===== src/rtl/llc_mem_beat_adapter.sv =====
// ---------------------------------------------------------------------------
// llc_mem_beat_adapter
//
// Purpose: turns one cache-line request from the LLC core into a sequence of
// word-wide beats towards memory. A write line is sent as WORDS_PER_LINE
// write beats and produces no response. A read line is sent as
// WORDS_PER_LINE read beats. The in-order read data is collected back into a
// line and returned on the llc_mem_rsp channel.
//
// Ports:
//   clk, rst                 clock (rising edge) and async active-high reset
//   llc_mem_req_*            line request from the LLC core (valid/ready);
//                            hsize is accepted but has no effect
//   llc_mem_rsp_*            read-line response to the LLC core (valid/ready)
//   mem_beat_*               word-beat request to memory (valid/ready);
//                            addr is a byte address
//   mem_rdata_*              in-order read data from memory (valid/ready)
//   llc_mem_rd_cnt/_wr_cnt   completed read/write line counters
//
// Configuration:
//   LLC_MEM_STATS_EN         when defined, the two line counters are built.
//                            Otherwise the counter outputs are tied to 0.
//
// WORD_BITS is assumed to be a power of two of at least 16, so that each
// beat address has at least one zero byte-offset bit.
// ---------------------------------------------------------------------------
module llc_mem_beat_adapter #(
    parameter int WORDS_PER_LINE = 4,
    parameter int WORD_BITS      = 64,
    parameter int LINE_ADDR_BITS = 28,
    localparam int LINE_BITS     = WORDS_PER_LINE * WORD_BITS,
    localparam int OFF_BITS      = $clog2(LINE_BITS / 8)
) (
    input  logic                               clk,
    input  logic                               rst,

    input  logic                               llc_mem_req_valid,
    output logic                               llc_mem_req_ready,
    input  logic                               llc_mem_req_data_hwrite,
    input  logic [2:0]                         llc_mem_req_data_hsize,
    input  logic [1:0]                         llc_mem_req_data_hprot,
    input  logic [LINE_ADDR_BITS-1:0]          llc_mem_req_data_addr,
    input  logic [LINE_BITS-1:0]               llc_mem_req_data_line,

    output logic                               llc_mem_rsp_valid,
    input  logic                               llc_mem_rsp_ready,
    output logic [LINE_BITS-1:0]               llc_mem_rsp_data_line,

    output logic                               mem_beat_valid,
    input  logic                               mem_beat_ready,
    output logic                               mem_beat_write,
    output logic [LINE_ADDR_BITS+OFF_BITS-1:0] mem_beat_addr,
    output logic [WORD_BITS-1:0]               mem_beat_wdata,
    output logic [1:0]                         mem_beat_hprot,

    input  logic                               mem_rdata_valid,
    output logic                               mem_rdata_ready,
    input  logic [WORD_BITS-1:0]               mem_rdata,

    output logic [31:0]                        llc_mem_rd_cnt,
    output logic [31:0]                        llc_mem_wr_cnt
);

    localparam int BEAT_BITS = $clog2(WORDS_PER_LINE);
    localparam int BYTE_BITS = $clog2(WORD_BITS / 8);
    localparam logic [BEAT_BITS-1:0] LAST_IDX = BEAT_BITS'(WORDS_PER_LINE - 1);

    typedef enum logic [2:0] {
        IDLE,
        WR_BEAT,
        RD_REQ,
        RD_DATA,
        RSP
    } state_t;

    state_t                                    state;
    logic [BEAT_BITS-1:0]                      beat_idx;
    logic [BEAT_BITS-1:0]                      data_idx;
    logic [LINE_ADDR_BITS-1:0]                 addr_q;
    logic [WORDS_PER_LINE-1:0][WORD_BITS-1:0]  line_q;
    logic [1:0]                                hprot_q;
    logic                                      hwrite_q;

    logic beat_hs;
    logic rdata_hs;
    logic beat_last;
    logic data_last;

    // hsize has no effect on a whole-line transfer.
    logic unused_hsize;
    assign unused_hsize = ^llc_mem_req_data_hsize;

    // Handshake strobes. The valid/ready outputs are decoded from the state
    // register alone, so no input combinationally reaches them.
    assign beat_hs   = mem_beat_valid & mem_beat_ready;
    assign rdata_hs  = mem_rdata_valid & mem_rdata_ready;
    assign beat_last = (beat_idx == LAST_IDX);
    assign data_last = (data_idx == LAST_IDX);

    assign llc_mem_req_ready = (state == IDLE);
    assign mem_beat_valid    = (state == WR_BEAT) || (state == RD_REQ);
    assign mem_rdata_ready   = (state == RD_REQ) || (state == RD_DATA);
    assign llc_mem_rsp_valid = (state == RSP);

    // Beat fields are driven only while a beat is offered. Each field comes
    // from registers that do not change until the beat is accepted, so it is
    // stable across stalls.
    assign mem_beat_write = mem_beat_valid & hwrite_q;
    assign mem_beat_hprot = mem_beat_valid ? hprot_q : 2'b00;
    assign mem_beat_addr  = mem_beat_valid ? {addr_q, beat_idx, {BYTE_BITS{1'b0}}} : '0;
    assign mem_beat_wdata = (state == WR_BEAT) ? line_q[beat_idx] : '0;

    assign llc_mem_rsp_data_line = llc_mem_rsp_valid ? line_q : '0;

    // NOTE: sequential state uses non-blocking assignments only. Every
    // register sees the pre-edge value of every other register.
    always_ff @(posedge clk or posedge rst) begin
        if (rst) begin
            // NOTE: the line buffer is cleared on reset together with the
            // control state. A response can then never expose stale data.
            state    <= IDLE;
            beat_idx <= '0;
            data_idx <= '0;
            addr_q   <= '0;
            line_q   <= '0;
            hprot_q  <= '0;
            hwrite_q <= 1'b0;
        end else begin
            case (state)
                IDLE: begin
                    if (llc_mem_req_valid) begin
                        addr_q   <= llc_mem_req_data_addr;
                        line_q   <= llc_mem_req_data_line;
                        hprot_q  <= llc_mem_req_data_hprot;
                        hwrite_q <= llc_mem_req_data_hwrite;
                        beat_idx <= '0;
                        data_idx <= '0;
                        state    <= llc_mem_req_data_hwrite ? WR_BEAT : RD_REQ;
                    end
                end

                WR_BEAT: begin
                    if (beat_hs) begin
                        beat_idx <= beat_idx + 1'b1;
                        if (beat_last) state <= IDLE;
                    end
                end

                RD_REQ: begin
                    // Read data may already stream back while later beats are
                    // still being issued.
                    if (beat_hs) beat_idx <= beat_idx + 1'b1;
                    if (rdata_hs) begin
                        line_q[data_idx] <= mem_rdata;
                        data_idx         <= data_idx + 1'b1;
                    end
                    if (beat_hs && beat_last)
                        state <= (rdata_hs && data_last) ? RSP : RD_DATA;
                end

                RD_DATA: begin
                    if (rdata_hs) begin
                        line_q[data_idx] <= mem_rdata;
                        data_idx         <= data_idx + 1'b1;
                        if (data_last) state <= RSP;
                    end
                end

                RSP: begin
                    if (llc_mem_rsp_ready) state <= IDLE;
                end

                default: state <= IDLE;
            endcase
        end
    end

`ifdef LLC_MEM_STATS_EN
    logic [31:0] rd_cnt_q;
    logic [31:0] wr_cnt_q;

    // Both counters wrap naturally at 2^32.
    always_ff @(posedge clk or posedge rst) begin
        if (rst) begin
            rd_cnt_q <= '0;
            wr_cnt_q <= '0;
        end else begin
            if (llc_mem_rsp_valid && llc_mem_rsp_ready)
                rd_cnt_q <= rd_cnt_q + 32'd1;
            if ((state == WR_BEAT) && beat_hs && beat_last)
                wr_cnt_q <= wr_cnt_q + 32'd1;
        end
    end

    assign llc_mem_rd_cnt = rd_cnt_q;
    assign llc_mem_wr_cnt = wr_cnt_q;
`else
    assign llc_mem_rd_cnt = 32'd0;
    assign llc_mem_wr_cnt = 32'd0;
`endif

endmodule


===== config.mk =====
export PLATFORM = asap7
export DESIGN_NAME = llc_mem_beat_adapter
export DESIGN_NICKNAME = d
export VERILOG_FILES = /design/src/rtl/llc_mem_beat_adapter.sv
export SDC_FILE = /design/constraint.sdc
export NUM_CORES = 1
export LEC_CHECK = 0
export BUFFER_PORTS_ARGS = -buffer_cell BUFx2_ASAP7_75t_R
export CELL_PAD_IN_SITES_DETAIL_PLACEMENT = 0
export CELL_PAD_IN_SITES_GLOBAL_PLACEMENT = 1
export CORE_UTILIZATION = 40
export CORNER = TC
export CTS_CLUSTER_SIZE = 25
export DETAILED_ROUTE_END_ITERATION = 10
export PLACE_DENSITY = 0.88
export SYNTH_ARGS = -nofsm -noshare
export SYNTH_HDL_FRONTEND = slang
export SYNTH_SLANG_ARGS = --single-unit

===== constraint.sdc =====
# times in ps, capacitances in fF
create_clock -name clk -period 1120 [get_ports clk]
set_input_delay 112 -clock clk [delete_from_list [all_inputs] [get_ports clk]]
set_output_delay 112 -clock clk [all_outputs]
set_load 5 [all_outputs]

==> flow_results.org, run 1 <==
** Status
- The flow ran to the end, but the final reports show violations.
- The checks that failed: max-slew violations.

** Critical path
- Data arrival time of the critical path :: 591 ps
- Ordered cell list for the critical path :: INVx4 -> BUFx10 -> AND3x1 -> BUFx2
- The worst setup path is captured at a primary output.
- Slowest stage cell on the critical path :: DFFASRHQNx1
- Critical path launch point type :: register
- Along the worst path, the maximum fanout reaches 116.
- The largest single stage delay on the critical path is 115 ps.
- STA puts the critical path data required time at 1008 ps.
- By startpoint and endpoint, the worst setup path is classified as reg -> out.

** Die
- Count of standard-cell rows :: 97
- 784 I/O pins were placed.
- The die is 28.39 um wide.
- The die covers 805.9 um^2.
- The initial utilization of the core area, before any placement, comes to 0.4036.
- The core region is 690.2 um^2.
- In this run the vertical extent of the chip is 28.39 um.

** STA
- Unrepaired setup endpoints after global routing :: no
- Setup TNS :: 0 ps
- Pin slew with the least headroom to its limit :: 431.1 ps
- Number of slew-limit violations in the final report :: 147
- Counting I/O delays and the setup requirement, the final critical path takes 702.9 ps.
- Max-Slew Margin vs Limit :: -0.3471
- Number of hold violations in the final report :: 0
- Fin crit share :: 0.6276
- Peak Freq :: 1423 MHz
- Worst Skew :: 7.325 ps
- Setup violations remaining at the end of the flow were counted as 0.

** Global routing
- In the global route stage, overall resource usage came out at 0.1394.
- The total overflow left after global routing is 0.
- The first global-routing pass estimated 14.07 mm of wire.
- Pin count of the biggest net entering global routing :: 120
- Vias in the first global route :: 23240

** Placement
- Summed over all nets, the half-perimeter wirelength after detailed placement is 6.876 mm.
- Count of port buffers added during placement :: 713
- The congestion estimate from routability-driven global placement came to 0.6055.

** Detailed routing
- In the final routing, the length of wire on M2 measures 2.997 mm.
- Wire length reported by the detailed router :: 9.933 mm
- Detailed-route via count :: 26350
- Via density :: 8.156
- DR DRC count :: 0
- Routed length on M3 :: 4.414 mm
- The count of nets left with antenna violations once routing finished came out at 0.
- After detailed routing, the average wire length per cell comes to 3.074 um.
- The first TritonRoute pass finished after 5 iterations.
- After the first detailed-routing iteration, the DRC count stood at 1081.
- Summed over all nets, wire length on M4 after detailed routing comes to 1.764 mm.

** Clock network
- In this run the deepest clock path goes through 3 buffers.
- Clock-pin slew was measured on the worst setup and hold paths at 17 ps.
- Buffers added to address setup during post-CTS repair amount to 0.
- Hold Buf Count CTS :: 0
- Count of cells resized by post-cts repair :: 0
- Clock tree sinks :: 294
- Total number of H-tree levels :: 1
- Clk Latency, worst-skew pair :: 88 ps
- TritonCTS built the clock tree.
- Library cell used as clock root buffer :: BUFx8
- Buffers inserted during clock tree synthesis total 18.

** Yosys
- The average instance in the mapped netlist occupies 0.1302 um^2.
- The mapped netlist covers 278.6 um^2.
- Number of synthesis warnings :: 1
- The number of different library cells used by synthesis comes to 32.
- After synthesis the netlist holds a flip-flop and latch count of 294.
- For this run, the register share of the synthesized area comes to 0.4001.
- Count of mapped cells out of synthesis :: 2139

** Cells and area
- Area added between synthesis and finish :: 23.12%
- Top library cells by usage in the layout, fill and taps aside :: 715 x BUFx2, 326 x AND3x1, 294 x DFFASRHQNx1, 294 x TIEHIx1, 262 x INVx1
- In the final layout, the share of cells above drive strength 1 is 0.4347.
- For this run, the share of the core covered by cells in the final layout is 0.4969.
- The repair_antennas step left the layout with diodes totalling 0.
- For this run, the post-layout net count is 3337.
- The library cell used most frequently in the layout, excluding fill and tap cells, is BUFx2.

** Job
- Max-capacitance violation count :: 0

** Hold path
- Worst hold-check path type :: in -> reg

** Power and ir drop
- The analysis attributes to cell leakage a power of 262.4 nW.
- Max VDD drop :: 0.002075 V
- Power per cell area :: 6051 nW/um^2
## area by class of cell
| cell class | count | area, um^2 |
|---|---|---|
| Clock buffer | 25 | 6.590 |
| Tie cell | 361 | 15.79 |
| Sequential cell | 294 | 111.5 |
| Fill cell | 3708 | 347.2 |
| Inverter | 268 | 11.88 |
| Multi-Input combinational cell | 1290 | 133.3 |
| Timing Repair Buffer | 744 | 56.09 |
| Tap cell | 243 | 7.086 |
| Clock inverter | 6 | 0.7436 |
## flip-flops by register name (all words and copies together) (netlist names)
name and count:
line_q 256, addr_q 28, state 3, beat_idx 2
data_idx 2, hprot_q 2, hwrite_q 1
## worst paths after layout
| check | startpoint | endpoint | slack (ps) | depth (start not counted) |
|---|---|---|---|---|
| min in group asynchronous | rst | addr_q[21] | 57 | 2 |
| max in group asynchronous | rst | line_q[137] | 832 | 3 |
| setup reg to reg | state[2] | line_q[250] | 539 | 7 |
| setup / recovery | state[2] | llc_mem_rsp_data_line[122] | 417 | 4 |
| hold / removal | llc_mem_req_data_addr[8] | addr_q[8] | 42 | 2 |
| hold reg to reg | addr_q[5] | addr_q[5] | 73 | 2 |
## per-layer routing
metal,global-route usage,share of wire,vias to the layer above
M1,-,-,8731
M2,0.3104,0.30,13990
M4,0.06029,0.18,624
M6,0,0,0
M5,0.05696,0.076,2
M7,0,0,-
M3,0.2628,0.44,3011
## cells in the mapped netlist
library cell	instances	area, um^2
AO211x2	1	0.2333
INVx3	1	0.07290
AND4x1	1	0.1021
TIELOx1	1	0.04374
NAND3x2	1	0.2916
XOR2x2	1	0.1604
AO221x2	20	3.208
AO32x1	1	0.1166
OR4x1	2	0.2041
OR2x2	1	0.08748
OA21x2	164	16.74
BUFx4f	3	0.3499
NAND2x1	164	14.35
BUFx6f	9	1.312
NOR2x1	35	3.062
NOR2x2	3	0.4374
DFFASRHQNx1	294	111.4
OA211x2	130	15.16
AND2x4	1	0.1458
INVx1	265	11.59
TIEHIx1	1	0.04374
AND5x1	4	0.4666
AO21x1	65	5.686
BUFx2	249	18.15
BUFx3	24	2.100
AO222x2	64	11.20
OR3x1	65	5.686
INVx2	2	0.1166
AND3x1	326	28.52
AO221x1	108	15.75
AOI211x1	1	0.1750
AND2x2	132	11.55
## critical path, delay by kind of cell, from the launching register on
family | cells | cell delay [ps]
flops | 1 | 115
buf+inv | 3 | 172
simple gates | 1 | 72
## kinds of logic after synthesis
logic type	share of synthesized area
AND/OR/NAND/NOR	0.2330
other	0.0003141
flip-flops	0.4001
AO/OA/AOI/OAI	0.2451
XOR/XNOR	0.0005758
buffers and inverters	0.1210
## metrics by stage
step,setup slack (ps),instances,instance area (um^2),power [mW],hold slack [ps]
5_1_grt,439.9,3231,343.0,2.129,34.03
4_1_cts,477.6,3230,342.5,2.054,35.17
2_1_floorplan,194.1,2498,294.3,1.624,71.22
3_3_place_gp,570.5,3198,334.7,1.799,72.61
3_5_place_dp,574.8,3199,335.2,1.811,72.94
6_report,417.1,3231,343.0,2.075,41.94
## power by group
part | internal (mW) | switching, mW
Clock | 0.126 | 0.118
Sequential | 0.528 | 0.0895
Combinational | 0.532 | 0.682
(Power assumes the default switching activity.)
==> inputs of run 2 (changes only) <==
clock period = 695 ps   (was 1120 ps; I/O delays follow)
==> run 2 against run 1 <==
Compared with the run above: the run now ends clean; count of clock-buffer cells in the layout is 1 lower; flip-flop and latch count unchanged; global-route usage up 0.25 points; non-clock buffer count rose by 146; die area is the same; critical path type unchanged; critical endpoint is now llc_mem_rsp_data_line[187].
==> flow_results.org, run 2 (synthesis gave the netlist of run 1 again) <==
** STA
- Number of hold violations in the final report :: 0
- Unrepaired setup endpoints after global routing :: no
- Fin crit share :: 0.8149
- Setup TNS :: 0 ps
- Pin slew with the least headroom to its limit :: 278.0 ps
- The final count of pins violating max slew was 0.
- Min Tclk post-route :: 566.4 ps
- Setup violations remaining at the end of the flow were counted as 0.
- Measured against its own limit, the worst slew margin works out to 0.1313.
- Peak Freq :: 1766 MHz
- Worst Skew :: 7.843 ps

** Job
- Max-capacitance violation count :: 0

** Placement
- Including well taps, the total number of placed cells is 3210.
- Sum of net half-perimeters after detailed placement :: 6.863 mm
- Post-Place Cell Area :: 336.1 um^2
- During placement, the flow inserted port buffers numbering 713.
- Routability congestion estimate :: 0.5990

** Clock network
- Hold Buf Count CTS :: 99
- TritonCTS built the clock tree.
- Gates resized during post-CTS repair numbered 0.
- CTS built an H-tree with a depth of 1.
- Clk Latency, worst-skew pair :: 91 ps
- Clock tree sinks :: 294
- The clock passes through at most 3 buffers.
- After clock tree synthesis, the clock-pin slew on the worst setup and hold paths is 17 ps.
- After clock tree synthesis, the setup repair step added 0 buffers.
- Library cell used as clock root buffer :: BUFx8
- Buffers inserted during clock tree synthesis total 19.

** Critical path
- Critical path endpoint category :: primary output
- Maximum fanout along the worst path :: 68
- The largest single stage delay on the critical path is 115 ps.
- The signal on the critical path passes through INVx4 -> BUFx6f -> AND3x1 -> BUFx2.
- The worst setup path is launched from a register.
- Classification of the worst setup path :: reg -> out
- Data arrival time of the critical path :: 497 ps
- Worst reg-to-reg path cell count :: 6
- In this run the critical register-to-register path is captured at addr_q[22].
- Slack of the worst reg-to-reg path :: 187 ps
- Tracing the worst setup path back leads to its startpoint at state[2].
- Worst reg2reg path startpoint :: state[2]
- The largest individual stage delay along the critical path comes from the cell DFFASRHQNx1.
- At the worst endpoint, the required time is 626 ps.

** Global routing
- In the global route stage, M3 resource usage came out at 0.2723.
- Pin count of the biggest net entering global routing :: 124
- The via count of the first global-routing pass is 23940.
- Wire length of the first global-routing pass :: 14.32 mm
- In the global route stage, M4 resource usage came out at 0.05158.
- After global routing the overflow that remains totals 0.
- Global routing M2 resource utilization :: 0.3205
- Across every metal layer, demand over resource in global routing totals 0.1418.
- M2 is the most crowded layer.

** Die
- DIE HEIGHT :: 28.39 um
- Area of the core region :: 690.2 um^2
- Initial standard-cell utilization of the core :: 0.4036
- Number of placed I/O pins :: 784
- The die covers 805.9 um^2.
- Count of standard-cell rows :: 97
- In this run the horizontal extent of the chip is 28.39 um.

** Cells and area
- Summing all flip-flop and latch instances after layout gives 111.5 um^2.
- The finished cells cover 353.5 um^2.
- Measured on the finished design, the core utilization comes to 0.5121.
- The finished layout holds 3378 standard cells, fillers aside.
- The library cells used most frequently in the layout, excluding fill and tap cells, are 849 x BUFx2, 326 x AND3x1, 294 x DFFASRHQNx1, 294 x TIEHIx1, 262 x INVx1.
- Area added between synthesis and finish :: 26.89%
- The final layout contains 3484 nets.
- Counting flops per register, the top entry is line_q.
- The number of antenna diodes in the final layout is 0.
- Multi-input gate area in the final layout :: 133.3 um^2
- Largest register FFs :: 256
- Fill cell count :: 3549
- Fraction of final layout cells with drive strength greater than 1 :: 0.4612
- Leading cell type in the layout, fill and taps excluded :: BUFx2
- In the final layout, the registers with the most flip-flops are line_q x256, addr_q x28, state x3.

** Detailed routing
- In the routed design, unresolved DRC markers number 0.
- WL per Instance :: 2.998 um
- DRT iter0 DRCs :: 1051
- Detailed-route via count :: 27260
- In the routed layout, each cell is associated on average with a via count of 8.069.
- Routed length on M3 :: 4.564 mm
- Wire length reported by the detailed router :: 10.13 mm
- Count of TritonRoute iterations in the first routing pass :: 4
- Antenna Violating Nets Remaining :: 0
- M4 WL :: 1.803 mm
- In the final routing, the length of wire on M2 measures 3.032 mm.

** Power and ir drop
- Power per cell area :: 9549 nW/um^2
- Of the total power, the share spent switching nets is 0.4301.
- Cell internal power was estimated by the tool at 1.923 mW.
- The design draws 3.375 mW.
- Combinational power share :: 0.586
- Of the total power, registers draw 0.294.
- Clk network pwr share :: 0.120
- Leakage power summed over all cells :: 272.5 nW
- Max VDD drop :: 0.003922 V
- For this design the total switching power over the nets is 1.452 mW.

** Hold path
- The path with the worst hold slack has its endpoint at line_q[102].
- The worst hold path begins at llc_mem_req_data_line[102].
- The worst hold path was traced through 2 stages.
- Worst hold-check path type :: in -> reg

** Status
- Run status :: finished, final reports clean
==> run 2: cell count changes in the layout (fill, tap and decap cells not counted), sizes merged <==
cell / change
CKINVDC: -1
INV: +3
BUF: +145
==> run 2: per-layer routing <==
layer | vias up | share of wire
M1 | 9025 | -
M2 | 14280 | 0.30
M3 | 3314 | 0.45
M4 | 627 | 0.18
M5 | 6 | 0.071
M6 | 4 | 0
M7 | - | 0.00030
==> run 2: layout make-up <==
cell class,count,share of cell area
flip-flops and latches,294,0.3153
inverters,268,0.03378
clock inverters,8,0.002392
clock buffers,24,0.01873
multi-input cells,1290,0.3772
repair buffers,890,0.1879
tie cells,361,0.04467
well taps,243,0.02005
==> run 2: critical path: cells and delay by family (launching register included) <==
kind	cells	cell delay, ps
simple gates	1	52
buf+inv	3	183
flops	1	115
==> run 2: stage by stage <==
stage | hold slack (ps) | worst slack [ps]
global placement | 73.10 | 216.4
floorplan | 71.22 | 226.6
CTS | 0.1044 | 158.7
detailed placement | 72.81 | 209.0
global route | 0.05655 | 113.5
finish | 3.872 | 128.6
==> run 2: power groups by stage <==
stage	clock network (mW)	registers (mW)	logic, mW
2_1_floorplan	0	0.984	1.63
3_3_place_gp	0	0.999	1.91
3_5_place_dp	0	1.00	1.93
4_1_cts	0.406	0.992	1.94
5_1_grt	0.421	1.00	2.04
6_report	0.405	0.992	1.98
==> run 2: worst max-delay path by stage <==
| stage | endpoint |
|---|---|
| after floorplan | addr_q[0] |
| after global placement | addr_q[22] |
| after detailed placement | addr_q[19] |
| after CTS | llc_mem_rsp_data_line[187] |
| after global routing | llc_mem_rsp_data_line[187] |
| final | llc_mem_rsp_data_line[187] |
==> inputs of run 3 (changes only) <==
CORE_UTILIZATION = 36   (was 40)
PLACE_DENSITY = 0.84   (was 0.88)
clock period = 510 ps   (was 695 ps; I/O delays follow)
==> run 3 against run 2 <==
Compared with the run above: design area is 7.9% higher; die area up 10%; clock power increased by 35%; non-clock buffer count is 365 higher; sequential power rose by 35%; count of clock-buffer cells in the layout up 2; register-to-register slack got worse by 110 ps; worst hold slack better by 1.1 ps; flip-flop and latch count stayed put; via count is 4.6% higher.
==> flow_results.org, run 3 (synthesis gave the netlist of run 1 again) <==
** Status
- The run finished with clean final reports.

** STA
- Max-Slew Margin vs Limit :: 0.1734
- Setup-failing EPs final :: 0
- Fin crit share :: 0.9775
- Peak Freq :: 2006 MHz
- Worst Skew :: 6.153 ps
- Min Tclk post-route :: 498.5 ps
- Setup TNS :: 0 ps
- For the pin with the worst max-slew slack, the measured transition is 264.5 ps.
- The hold violation count in the final report came to 0.
- The final count of pins violating max slew is 0.
- Crit path setup slack, layout :: 11.49 ps
- Across all hold checks on the routed design, the worst slack comes to 4.947 ps.

** Cells and area
- The finished layout holds 3755 standard cells, fillers aside.
- Leaving out fill and tap cells, the most frequent cells in the layout are 1191 x BUFx2, 326 x AND3x1, 294 x DFFASRHQNx1, 294 x TIEHIx1, 262 x INVx1.
- Relative to the synthesized area, the layout overhead comes to 36.89%.
- Antenna diode instance count :: 0
- Fraction of final layout cells with drive strength greater than 1 :: 0.5176
- The register with the most flip-flops in the layout has 256 of them.
- The largest registers in the layout are line_q x256, addr_q x28, state x3.
- The register with the most flip-flops in the final layout is line_q.
- Leaving out fill and tap cells, the most frequent cell in the layout is BUFx2.
- For this run, the post-layout net count is 3849.

** Die
- During I/O placement, the number of pins put on the boundary was 784.
- Count of standard-cell rows :: 102
- The core region is 764.4 um^2.
- From left edge to right edge, the die measures 29.82 um.
- The die covers 889.0 um^2.
- Measured along the y axis, the die boundary spans 29.82 um.
- Initial standard-cell utilization of the core :: 0.3644

** Critical path
- Slack of the worst reg-to-reg path :: 73 ps
- Broken down by cell family, the worst path's largest delay share belongs to buffers and inverters.
- CP required :: 459 ps
- Timing endpoint of the critical path :: llc_mem_rsp_data_line[224]
- Data arrival time of the critical path :: 448 ps
- Slowest stage cell on the critical path :: DFFASRHQNx1
- Worst R2R End :: line_q[115]
- Max stage delay on crit path :: 119 ps
- Origin of the worst setup path :: state[2]
- Classification of the worst setup path :: reg -> out
- The worst setup path is captured at a primary output.
- STA classifies the critical path startpoint as a register.
- Ordered cell list for the critical path :: INVx5 -> BUFx6f -> AND3x1 -> BUFx2
- Worst reg-to-reg path cell count :: 6
- In this run the worst path has a maximum fanout of 67.
- Together, buffers and inverters on the worst path number 3.
- In this run the number of cells on the critical path is 4.
- Worst reg2reg path startpoint :: state[2]

** Global routing
- Aggregate global routing overflow :: 0
- Wire length of the first global-routing pass :: 15.18 mm
- Vias in the first global route :: 24800
- Total routing usage reported by global routing :: 0.1366
- Entering global routing, the biggest net connects 122 pins.

** Job
- Max-capacitance violation count :: 0

** Detailed routing
- In the routed layout, each cell is associated on average with a via count of 7.594.
- DR DRC count :: 0
- Wire length reported by the detailed router :: 10.66 mm
- Detailed-route via count :: 28520
- In this run, the number of DRC markers left after iteration 0 of detailed routing was 940.
- Count of TritonRoute iterations in the first routing pass :: 5
- Antenna Violating Nets Remaining :: 0
- WL per Instance :: 2.839 um

** Power and ir drop
- Power, Total :: 4.774 mW
- Max VDD drop :: 0.004579 V
- For this design the static power due to leakage is 301.4 nW.
- In this run the power density over the cells is 12520 nW/um^2.

** Clock network
- The clock drives 294 sinks.
- After clock tree synthesis, the clock-pin slew on the worst setup and hold paths is 18 ps.
- The tree is rooted in a BUFx8.
- TritonCTS built the clock tree.
- TritonCTS buffer count :: 19
- Total number of H-tree levels :: 1
- Number of buffers between clock root and the deepest sink :: 3
- The later pin in the worst-skew pair is clocked with a latency of 87 ps.

** Placement
- Routability-driven placement finished with a final weighted congestion of 0.5875.
- OpenSTA, run right after detailed placement, puts the worst setup slack at 104.2 ps.
- Dpl cells :: 3247
- Sum of net half-perimeters after detailed placement :: 7.258 mm
- Count of port buffers added during placement :: 713

** Hold path
- In this run the worst hold path is classified as in -> reg.
-- run 3: report_power, final --
group | switching, mW | total [mW] | internal, mW
Sequential | 0.186 | 1.34 | 1.16
Combinational | 1.58 | 2.88 | 1.31
Clock | 0.259 | 0.545 | 0.286
Total | 2.02 | 4.77 | 2.75
-- run 3: metal layers --
metal  vias to the layer above  GRT usage  wire [um]
M1                        9754          -          -
M2                       15240     0.3057       3458
M3                        2914     0.2688       4966
M4                         606    0.04923       1586
M5                           2    0.04785        648
M6                           2          0          0
M7                           -          0          0
-- run 3: final cells by class --
cell class	instances	area (um^2)
clock buffer	26	6.867
clock inverter	5	0.4520
fill	4046	383.1
inverter	268	11.96
multi-input combinational	1290	133.4
sequential	294	111.5
tap	256	7.465
tie	361	15.79
timing repair buffer	1255	93.95
-- run 3: metrics by stage --
stage	util	instance area, um^2
after floorplan	-	294.3
after global placement	0.4437	339.1
after detailed placement	0.4437	339.1
after CTS	0.4935	377.2
after global routing	0.4988	381.3
final	0.4988	381.3
-- run 3: repair_timing --
| item | 4_1_cts | 5_1_grt |
|---|---|---|
| resized for setup | 0 | 2 |
| hold buffers | 422 | 55 |
| endpoints found under the setup margin | 0 | 43 |
| setup buffers | 0 | 0 |
| endpoints found under the hold margin | 296 | 70 |
-- run 3: worst min-delay path by stage --
stage / from / to / slack, ps / cells past startpoint
after detailed placement: addr_q[0] / addr_q[0] / 73 / 2
after floorplan: llc_mem_req_data_addr[0] / addr_q[0] / 62 / 1
after global placement: addr_q[27] / addr_q[27] / 72 / 2
final: llc_mem_req_data_line[36] / line_q[36] / 5 / 3
after global routing: llc_mem_req_data_line[168] / line_q[168] / 0.05 / 3
after CTS: llc_mem_req_data_line[224] / line_q[224] / 0.05 / 3
-- run 3: tightest hold or removal path: cells and delay by family --
family	cells	cell delay, ps
AOI/OAI and AO/OA	1	25
buffers and inverters	2	33
